==> config.mk <==
export PLATFORM = ihp-sg13g2
export DESIGN_NAME = dispatch_queue_flat
export DESIGN_NICKNAME = d
export VERILOG_FILES = /design/src/rtl/dispatch_queue_pkg.sv /design/src/rtl/dispatch_queue_if.sv /design/src/rtl/dispatch_queue_select.sv /design/src/rtl/dispatch_queue.sv /design/src/flat_wrapper.sv
export SDC_FILE = /design/constraint.sdc
export NUM_CORES = 2
export LEC_CHECK = 0
export ABC_CLOCK_PERIOD_IN_PS = 11000
export BUFFER_PORTS_ARGS = -buffer_cell sg13g2_buf_2
export CAP_MARGIN = 10
export CORE_MARGIN = 25
export CORE_UTILIZATION = 30
export CTS_BUF_LIST = sg13g2_buf_8
export CTS_CLUSTER_SIZE = 5
export DETAILED_ROUTE_END_ITERATION = 12
export GPL_TIMING_DRIVEN = 0
export PLACE_DENSITY = 0.49
export SETUP_SLACK_MARGIN = 0.05
export SYNTH_ARGS = -nofsm -noshare
export SYNTH_HDL_FRONTEND = slang
export SYNTH_SLANG_ARGS = --single-unit
==> constraint.sdc <==
create_clock -name i_clk -period 11 [get_ports i_clk]
set_input_delay 1.65 -clock i_clk [delete_from_list [all_inputs] [get_ports i_clk]]
set_output_delay 1.65 -clock i_clk [all_outputs]
set_load 0.005 [all_outputs]
==> src/rtl/dispatch_queue_pkg.sv <==
// Shared types for the dispatch queue: register/word types, the queue entry
// record and the occupancy-count width helper.
package dispatch_queue_pkg;

  localparam int PREG_W = 6;
  localparam int WORD_W = 32;

  typedef logic [PREG_W-1:0] p_reg;
  typedef logic [WORD_W-1:0] word;

  typedef struct packed {
    logic valid;
    p_reg src1;
    logic src1_rdy;
    p_reg src2;
    logic src2_rdy;
    p_reg dst;
    word  payload;
  } dq_entry_t;

  function automatic int count_width(input int depth);
    return $clog2(depth + 1);
  endfunction

endpackage

==> src/rtl/dispatch_queue_if.sv <==
// Dispatch, wakeup and issue bundle between rename/regread, the queue and
// the execute units. The queue side uses the slave modport.
interface dispatch_queue_if import dispatch_queue_pkg::*; #(
  parameter int DEPTH          = 8,
  parameter int DISPATCH_WIDTH = 2,
  parameter int WAKEUP_PORTS   = 2
) ();

  localparam int CNT_W = count_width(DEPTH);

  logic                      i_flush;
  logic [DISPATCH_WIDTH-1:0] i_disp_valid;
  p_reg                      i_disp_src1     [DISPATCH_WIDTH];
  p_reg                      i_disp_src2     [DISPATCH_WIDTH];
  logic [DISPATCH_WIDTH-1:0] i_disp_src1_rdy;
  logic [DISPATCH_WIDTH-1:0] i_disp_src2_rdy;
  p_reg                      i_disp_dst      [DISPATCH_WIDTH];
  word                       i_disp_payload  [DISPATCH_WIDTH];
  logic                      o_disp_ready;
  logic [WAKEUP_PORTS-1:0]   i_wb_valid;
  p_reg                      i_wb_tag        [WAKEUP_PORTS];
  logic                      o_issue_valid;
  logic                      i_issue_ready;
  p_reg                      o_issue_src1;
  p_reg                      o_issue_src2;
  p_reg                      o_issue_dst;
  word                       o_issue_payload;
  logic [CNT_W-1:0]          o_count;

  modport slave (
    input  i_flush, i_disp_valid, i_disp_src1, i_disp_src2, i_disp_src1_rdy,
           i_disp_src2_rdy, i_disp_dst, i_disp_payload, i_wb_valid, i_wb_tag,
           i_issue_ready,
    output o_disp_ready, o_issue_valid, o_issue_src1, o_issue_src2,
           o_issue_dst, o_issue_payload, o_count
  );

  modport master (
    output i_flush, i_disp_valid, i_disp_src1, i_disp_src2, i_disp_src1_rdy,
           i_disp_src2_rdy, i_disp_dst, i_disp_payload, i_wb_valid, i_wb_tag,
           i_issue_ready,
    input  o_disp_ready, o_issue_valid, o_issue_src1, o_issue_src2,
           o_issue_dst, o_issue_payload, o_count
  );

endinterface

==> src/rtl/dispatch_queue_select.sv <==
// Oldest-ready picker: one-hot grant on the lowest set request bit.
module dq_select #(
  parameter int N = 8
) (
  input  logic [N-1:0] i_req,
  output logic [N-1:0] o_grant,
  output logic         o_found
);

  logic w_taken;

  always_comb begin
    o_grant = '0;
    w_taken = 1'b0;
    for (int i = 0; i < N; i++) begin
      if (i_req[i] && !w_taken) begin
        o_grant[i] = 1'b1;
        w_taken    = 1'b1;
      end
    end
    o_found = w_taken;
  end

endmodule

==> src/rtl/dispatch_queue.sv <==
// Age-ordered collapsing issue queue with tag wakeup. Slot 0 is the oldest;
// valid entries are kept contiguous from slot 0.
module dispatch_queue import dispatch_queue_pkg::*; #(
  parameter int DEPTH          = 8,
  parameter int DISPATCH_WIDTH = 2,
  parameter int WAKEUP_PORTS   = 2
) (
  input logic             i_clk,
  input logic             i_rst,
  dispatch_queue_if.slave io
);

  localparam int CNT_W = count_width(DEPTH);
  localparam int IDX_W = $clog2(DEPTH);

  dq_entry_t        r_slot   [DEPTH];
  logic [CNT_W-1:0] r_count;

  dq_entry_t        w_woken  [DEPTH];
  dq_entry_t        w_lane   [DISPATCH_WIDTH];
  dq_entry_t        w_next   [DEPTH];
  dq_entry_t        w_sel;
  logic [CNT_W-1:0] w_count_next;
  logic [DEPTH-1:0] w_req;
  logic [DEPTH-1:0] w_grant;
  logic             w_found;
  logic             w_issue;
  logic             w_disp_ready;
  logic             w_shift;
  int               w_pos;

  always_comb begin
    for (int i = 0; i < DEPTH; i++)
      w_req[i] = r_slot[i].valid & r_slot[i].src1_rdy & r_slot[i].src2_rdy;
  end

  dq_select #(.N(DEPTH)) u_select (
    .i_req   (w_req),
    .o_grant (w_grant),
    .o_found (w_found)
  );

  // Grant is one-hot, so a priority mux is equivalent to an AND-OR mux here.
  always_comb begin
    w_sel = '0;
    for (int i = 0; i < DEPTH; i++)
      if (w_grant[i]) w_sel = r_slot[i];
  end

  assign w_disp_ready = (DEPTH - int'(r_count)) >= DISPATCH_WIDTH;
  assign w_issue      = w_found & io.i_issue_ready;

  assign io.o_disp_ready    = w_disp_ready;
  assign io.o_issue_valid   = w_found;
  assign io.o_issue_src1    = w_sel.src1;
  assign io.o_issue_src2    = w_sel.src2;
  assign io.o_issue_dst     = w_sel.dst;
  assign io.o_issue_payload = w_sel.payload;
  assign io.o_count         = r_count;

  // NOTE: combinational next-state uses blocking '=' so later statements see
  // earlier results (wakeup -> compaction -> append); only the register
  // process below uses '<='.
  always_comb begin
    for (int i = 0; i < DEPTH; i++) begin
      w_woken[i] = r_slot[i];
      for (int k = 0; k < WAKEUP_PORTS; k++) begin
        if (io.i_wb_valid[k] && r_slot[i].valid) begin
          if (io.i_wb_tag[k] == r_slot[i].src1) w_woken[i].src1_rdy = 1'b1;
          if (io.i_wb_tag[k] == r_slot[i].src2) w_woken[i].src2_rdy = 1'b1;
        end
      end
    end

    for (int l = 0; l < DISPATCH_WIDTH; l++) begin
      w_lane[l].valid    = 1'b1;
      w_lane[l].src1     = io.i_disp_src1[l];
      w_lane[l].src2     = io.i_disp_src2[l];
      w_lane[l].dst      = io.i_disp_dst[l];
      w_lane[l].payload  = io.i_disp_payload[l];
      w_lane[l].src1_rdy = io.i_disp_src1_rdy[l];
      w_lane[l].src2_rdy = io.i_disp_src2_rdy[l];
      for (int k = 0; k < WAKEUP_PORTS; k++) begin
        if (io.i_wb_valid[k] && io.i_wb_tag[k] == io.i_disp_src1[l]) w_lane[l].src1_rdy = 1'b1;
        if (io.i_wb_valid[k] && io.i_wb_tag[k] == io.i_disp_src2[l]) w_lane[l].src2_rdy = 1'b1;
      end
    end

    // Everything at or above the issued slot moves down by one.
    w_shift = 1'b0;
    for (int i = 0; i < DEPTH - 1; i++) begin
      w_shift   = w_shift | (w_issue & w_grant[i]);
      w_next[i] = w_shift ? w_woken[i+1] : w_woken[i];
    end
    w_shift           = w_shift | (w_issue & w_grant[DEPTH-1]);
    w_next[DEPTH-1]   = w_shift ? '0 : w_woken[DEPTH-1];

    w_pos = int'(r_count) - int'(w_issue);
    for (int l = 0; l < DISPATCH_WIDTH; l++) begin
      if (w_disp_ready && io.i_disp_valid[l] && w_pos < DEPTH) begin
        w_next[IDX_W'(w_pos)] = w_lane[l];
        w_pos = w_pos + 1;
      end
    end
    w_count_next = CNT_W'(w_pos);

    if (io.i_flush) begin
      for (int i = 0; i < DEPTH; i++) w_next[i] = '0;
      w_count_next = '0;
    end
  end

  // NOTE: the slot array is reset in full, not just the valid bits, so the
  // combinational issue fields read zero out of reset instead of X.
  always_ff @(posedge i_clk or posedge i_rst) begin
    if (i_rst) begin
      for (int i = 0; i < DEPTH; i++) r_slot[i] <= '0;
      r_count <= '0;
    end else begin
      r_slot  <= w_next;
      r_count <= w_count_next;
    end
  end

endmodule

==> src/flat_wrapper.sv <==
// flat-port wrapper written by rule: the top's interface ports become plain ports
module dispatch_queue_flat import dispatch_queue_pkg::*;
#(
  parameter int DEPTH          = 8,
  parameter int DISPATCH_WIDTH = 2,
  parameter int WAKEUP_PORTS   = 2
)
  (i_clk, i_rst, io_i_flush, io_i_disp_valid, io_i_disp_src1, io_i_disp_src2, io_i_disp_src1_rdy, io_i_disp_src2_rdy, io_i_disp_dst, io_i_disp_payload, io_i_wb_valid, io_i_wb_tag, io_i_issue_ready, io_o_disp_ready, io_o_issue_valid, io_o_issue_src1, io_o_issue_src2, io_o_issue_dst, io_o_issue_payload, io_o_count);
  dispatch_queue_if #(.DEPTH(DEPTH), .DISPATCH_WIDTH(DISPATCH_WIDTH), .WAKEUP_PORTS(WAKEUP_PORTS)) io_i ();
  input logic i_clk;
  input logic i_rst;
  input wire logic [$bits(io_i.i_flush)-1:0] io_i_flush;
  input wire logic [$bits(io_i.i_disp_valid)-1:0] io_i_disp_valid;
  input wire logic [$bits(io_i.i_disp_src1)-1:0] io_i_disp_src1;
  input wire logic [$bits(io_i.i_disp_src2)-1:0] io_i_disp_src2;
  input wire logic [$bits(io_i.i_disp_src1_rdy)-1:0] io_i_disp_src1_rdy;
  input wire logic [$bits(io_i.i_disp_src2_rdy)-1:0] io_i_disp_src2_rdy;
  input wire logic [$bits(io_i.i_disp_dst)-1:0] io_i_disp_dst;
  input wire logic [$bits(io_i.i_disp_payload)-1:0] io_i_disp_payload;
  input wire logic [$bits(io_i.i_wb_valid)-1:0] io_i_wb_valid;
  input wire logic [$bits(io_i.i_wb_tag)-1:0] io_i_wb_tag;
  input wire logic [$bits(io_i.i_issue_ready)-1:0] io_i_issue_ready;
  output wire logic [$bits(io_i.o_disp_ready)-1:0] io_o_disp_ready;
  output wire logic [$bits(io_i.o_issue_valid)-1:0] io_o_issue_valid;
  output wire logic [$bits(io_i.o_issue_src1)-1:0] io_o_issue_src1;
  output wire logic [$bits(io_i.o_issue_src2)-1:0] io_o_issue_src2;
  output wire logic [$bits(io_i.o_issue_dst)-1:0] io_o_issue_dst;
  output wire logic [$bits(io_i.o_issue_payload)-1:0] io_o_issue_payload;
  output wire logic [$bits(io_i.o_count)-1:0] io_o_count;
  assign io_i.i_flush = io_i_flush;
  assign io_i.i_disp_valid = io_i_disp_valid;
  assign io_i.i_disp_src1 = {>>{io_i_disp_src1}};
  assign io_i.i_disp_src2 = {>>{io_i_disp_src2}};
  assign io_i.i_disp_src1_rdy = io_i_disp_src1_rdy;
  assign io_i.i_disp_src2_rdy = io_i_disp_src2_rdy;
  assign io_i.i_disp_dst = {>>{io_i_disp_dst}};
  assign io_i.i_disp_payload = {>>{io_i_disp_payload}};
  assign io_i.i_wb_valid = io_i_wb_valid;
  assign io_i.i_wb_tag = {>>{io_i_wb_tag}};
  assign io_i.i_issue_ready = io_i_issue_ready;
  assign io_o_disp_ready = io_i.o_disp_ready;
  assign io_o_issue_valid = io_i.o_issue_valid;
  assign io_o_issue_src1 = io_i.o_issue_src1;
  assign io_o_issue_src2 = io_i.o_issue_src2;
  assign io_o_issue_dst = io_i.o_issue_dst;
  assign io_o_issue_payload = io_i.o_issue_payload;
  assign io_o_count = io_i.o_count;
  dispatch_queue #(.DEPTH(DEPTH), .DISPATCH_WIDTH(DISPATCH_WIDTH), .WAKEUP_PORTS(WAKEUP_PORTS)) u_core (.i_clk(i_clk), .i_rst(i_rst), .io(io_i));
endmodule
[Yosys cells after proc, flatten, opt, wreduce, memory -nomap -nowiden]
Index checks and enable logic that the tools add are counted.
W data, S select, Z words.
Cells by class
  add/subtract/negate cells: 4
  magnitude comparators: 7
  equality and inequality tests: 40
  muxes and demuxes: 115
  bitwise gates (word level): 34
  reductions and logical operators: 44
Operators by type and width (count)
  $mux W424: 3
  $bwmux W424: 2
  $mux W53: 10
  $mux W52: 8
  $demux W53 S3: 2
  $eq A6 B6 Y1: 40
  $mux W1: 87
  $lt A32 B5 Y1 const B: 2
  $logic_and A1 B1 Y1: 37
  $add A32 B2 Y32 const B: 1
  $ge A32 B3 Y1 const B: 1
  $mux W32: 1
  $and A1 B1 Y1: 25
  $ge A3 B4 Y1 const B: 2
  $mux W4: 2
  $logic_not A1 Y1: 7
  $or A1 B1 Y1: 7
  $lt A3 B1 Y1 const B: 2
  $not A3 Y3: 2
  $sub A4 B1 Y5: 1
  $sub A4 B4 Y5 const A: 1
  $add A4 B2 Y4 const B: 1
Word-level totals
  flip-flop bits (word level): 428
  bits of input ports: 124
  output and inout bits: 56
  word-level logic and storage cells: 301

[Longest topological paths before layout]
  depth after elaboration: 39
  gate-level depth with buffers: 14
  mapped depth without buffers: 7

[Modules after synthesis]
A second synthesis with hierarchy kept.
Second synthesis, totals
  cell total of the unflattened synthesis: 3709
  area, all modules: 56634.5 sq um
Modules (own cells, without submodules)
  dispatch_queue: times used 1, cells an instance 3692, area an instance 56465.8 sq um
  dq_select: times used 1, cells an instance 17, area an instance 168.7 sq um

[Least setup slack after synthesis]
No wires, ideal clock.
  kind: register to output
  from: reg u_core.r_slot[317] (netlist name)
  to: out io_o_issue_src1[0]
  data arrival time: 1271 ps
  required time: 9350 ps
  path slack: 8079 ps
  stages on the path, launching flop included: 14
  cells stage by stage: dfrbpq_1 buf_16 nand3_1 buf_8 and4_1 buf_8 nand3_1 buf_2 nand2b_1 nor2_1 buf_4 buf_8 nand2_1 nand3_1
Between the ends
  cells in the longest elaborated chain, start to end: 20
  elaborated cells between the ends (all ways): 30
  classes of those cells: mux: 17; bitwise: 2; reduce/logical: 11
RTL lines
  from (decl): RTL line dispatch_queue.sv:16  | dq_entry_t r_slot [DEPTH];
  from (signal assigned): RTL line dispatch_queue.sv:120  | r_slot <= w_next;
  $and A1 B1 Y1 (*) (2 in a row): RTL line dispatch_queue.sv:34  | w_req[i] = r_slot[i].valid & r_slot[i].src1_rdy & r_slot[i].src2_rdy;
  $logic_and A1 B1 Y1 (*): RTL line dispatch_queue_select.sv:16  | if (i_req[i] && !w_taken) begin
  $mux W1: RTL line dispatch_queue_select.sv:16
  $logic_not A1 Y1: RTL line dispatch_queue_select.sv:16
  $logic_and A1 B1 Y1: RTL line dispatch_queue_select.sv:16
  $mux W1: RTL line dispatch_queue_select.sv:16
  $logic_not A1 Y1: RTL line dispatch_queue_select.sv:16
  $logic_and A1 B1 Y1: RTL line dispatch_queue_select.sv:16
  [... 3 more ...]
  $mux W1: RTL line dispatch_queue_select.sv:16
  $logic_not A1 Y1: RTL line dispatch_queue_select.sv:16
  $logic_and A1 B1 Y1: RTL line dispatch_queue_select.sv:16
  $mux W1: RTL line dispatch_queue_select.sv:16
  $logic_not A1 Y1: RTL line dispatch_queue_select.sv:16
  $logic_and A1 B1 Y1: RTL line dispatch_queue_select.sv:16
  $mux W1: RTL line dispatch_queue_select.sv:16
  $mux W52 (*): RTL line dispatch_queue.sv:47  | if (w_grant[i]) w_sel = r_slot[i];
  to (decl): RTL line flat_wrapper.sv:25  | output wire logic [$bits(io_i.o_issue_src1)-1:0] io_o_issue_src1;
Every way passes the cells marked *; elsewhere a longest branch is shown, timed or not.

[Worst setup path in the final report]
  from: reg u_core.r_slot[317] (netlist name)
  to: out io_o_issue_src1[4]
The elaborated chain is that of the path after synthesis.

==> summary.md <==
| Metric | Value |
|---|---|
| Outcome | `finished, violations left` |
| Failing checks | `max-fanout violations` |
| Pre-CTS setup slack | `6710 ps` |
| Power share of the combinational group | `0.224` |
| Synthesized area | `54200 µm²` |
| Switching share of power | `0.234` |
| Initial antenna violation count | `6` |
| Buffers from clock root to sink, at most | `3` |
| Max-cap violations | `0` |
| Area growth from synthesis to layout | `11.7%` |
| Int Pwr | `3.55 mW` |
| Multi-input logic area | `27300 µm²` |
| CTS tree | `built` |
| CTS resizes | `0` |
| Setup violators final | `0` |
| Leading post-synthesis cells by instance count | `554 x nand2_1, 428 x dfrbpq_1, 349 x mux2_1` |
| Most frequent cell after synthesis | `nand2_1` |
| DR pass1 iterations | `5` |
| Final ANT Viol Nets | `0` |
| Mean post-synth cell area | `16.9 µm²` |
| Switching power | `1.09 mW` |
| Max frequency | `0.220 GHz` |
| Worst EP required | `9350 ps` |
| Total vias in the final route | `26.0k` |
| Fin crit share | `0.413` |
| Min-delay worst type | `flop to flop` |
| Synthesis Warnings | `1` |
| Design Power | `4.65 mW` |
| Max-fanout violation count | `1` |
| Power Dens Cells | `76.8 nW/µm²` |
| Element type at the critical path end | `primary output` |
| Root Buffer | `buf_8` |
| Crit start category | `flop` |
| Top cells by area, synth | `dfrbpq_1 39%, mux2_1 12%, nand2_1 7.4%` |
| DR iter-0 viols | `1968` |
| Vias/cell | `6.84` |
| Fill cells | `11.8k` |
| Worst Skew | `20.4 ps` |
| CTS Buf Count | `103` |
| Share of power burned in registers | `0.503` |
| Final slew viol count | `0` |
| Sequential area share after synthesis | `0.387` |
| Min cycle time layout | `4540 ps` |
| Share of cells above drive strength 1 | `0.232` |
| Net Count, Synth | `3339` |
| Worst skew pair latency | `400 ps` |
| WS Path Type | `flop to primary output` |
| Final worst slack | `6460 ps` |
| Relative slew slack | `0.721` |
| Register area | `21000 µm²` |
| RSZ-0062 raised after global routing | `no` |
| CTS HTree Levels | `4` |
| First-pass GRT wire length | `247000 µm` |
| Post-route insts no fill | `3799` |
| Boundary pin count | `180` |
| Initial core utilization | `0.302` |
| Worst Tran Pin Value | `700 ps` |
| Total die area | `226000 µm²` |
| Fin nets | `3913` |
| Reg-to-reg slack, setup | `7690 ps` |
| Clock Power Share | `0.273` |
| Unique masters post-synth | `40` |
| Worst Path Max Fanout | `8` |
| Die Width | `475 µm` |
| Core Area | `180000 µm²` |
| Setup TNS | `0 ps` |
| Hpwl dp | `144000 µm` |
| CTS Hold Bufs | `0` |
| TAP cells | `0` |
| Final wirelength | `180000 µm` |
| Remaining global-route overflow | `0` |
| I/O Buffers | `150` |
| Global-route usage over all layers | `0.102` |
| Gpl congestion | `0.498` |
| Static leakage | `7770 nW` |
| Final hold violation count | `0` |
| Synth top area share | `0.387` |
| Seq cells post-synth | `428` |
| FP Rows | `112` |
| Clk sinks | `428` |
| Routed WL per cell | `47.5 µm` |
| Cells after synthesis | `3215` |
| CP arrival | `2890 ps` |
| DP Cell Count | `3684` |
| Pin count of the biggest net entering global routing | `17` |
| Synth Flop Type | `dfrbpq_1` |
| Synth area leader | `dfrbpq_1` |
| Number of global-route vias before repair | `26.5k` |
| Peak VDD IR | `0.00298 V` |
| Post-CTS setup buffers | `0` |
| Number of remaining DRC errors | `0` |
| Clock-pin slew on the worst setup and hold paths | `30 ps` |
| Die height | `475 µm` |
[cells by family after synthesis]
family / share of synthesized area
muxes: 0.141
buffers and inverters: 0.110
xor gates and xnor gates: 0.0656
and+or+nand+nor: 0.169
AOI/OAI and AO/OA: 0.127
DFF: 0.387
[registers in the layout (all words and copies together) (netlist names)]
name	cells
u_core.io.o_count	4
u_core.r_slot	424
[worst max-delay path, cell delays in order (launching register included)]
cell	delay, ps
dfrbpq_1	210
buf_16	90
nand3_1	180
buf_8	140
and3_1	110
nor2b_1	80
buf_1	270
buf_2	170
buf_1	170
a22oi_1	120
o21ai_1	120
a221oi_1	170
nand3_1	440
buf_2	190
[power by group through the flow]
stage	clock network [mW]	registers [mW]	logic (mW)
final	1.27	2.34	1.04
after global routing	1.33	2.35	1.11
after CTS	1.26	2.34	1.03
after detailed placement	0	2.36	1.03
after global placement	0	2.43	0.963
after floorplan	0	2.39	0.748
[per-stage QoR]
step / utilization / area (µm²) / hold WS [ps]
detailed placement: 0.322 / 57900 / 279
global placement: 0.309 / 55600 / 278
floorplan: - / 54200 / 265
finish: 0.337 / 60500 / 286
global route: 0.337 / 60500 / 299
CTS: 0.337 / 60500 / 288
[worst paths after layout]
path,startpoint,endpoint,cells past startpoint
hold / removal,u_core.r_slot[24],u_core.r_slot[24],1
max in group asynchronous,i_rst,u_core.io.o_count[3],8
setup reg to reg,u_core.r_slot[317],u_core.r_slot[233],18
min in group asynchronous,i_rst,u_core.r_slot[196],4
hold reg to reg,u_core.r_slot[24],u_core.r_slot[24],1
setup / recovery,u_core.r_slot[317],io_o_issue_src1[4],13
[final cells by class]
type                    instances  share of cell area
flip-flops and latches        428               0.346
multi-input cells            2325               0.450
diodes                          1           0.0000899
repair buffers                469              0.0607
inverters                      48             0.00435
plain buffers                 414              0.0943
clock inverters                 1            0.000120
clock buffers                 113              0.0440
[metal layers]
layer,routed length [µm],vias to the layer above,GRT usage
Metal5,181,-,0.0000451
Metal4,7450,27,0.00264
Metal3,84000,836,0.173
Metal2,88700,12700,0.237
Metal1,-,12500,-
[cells in the final DEF (no fill, tap or decap), drive strengths merged, types with 49 or more instances in the layout]
cell type | netlist | routed
and2 | 67 | 67
o21ai | 70 | 70
a21oi | 327 | 327
a22oi | 144 | 144
buf | 413 | 995
a221oi | 58 | 58
inv | 48 | 49
xnor2 | 76 | 76
xor2 | 169 | 169
mux2 | 415 | 415
nand3 | 65 | 65
dfrbpq | 428 | 428
nand2 | 740 | 740
No activity file was read; power rests on OpenSTA's default activity.
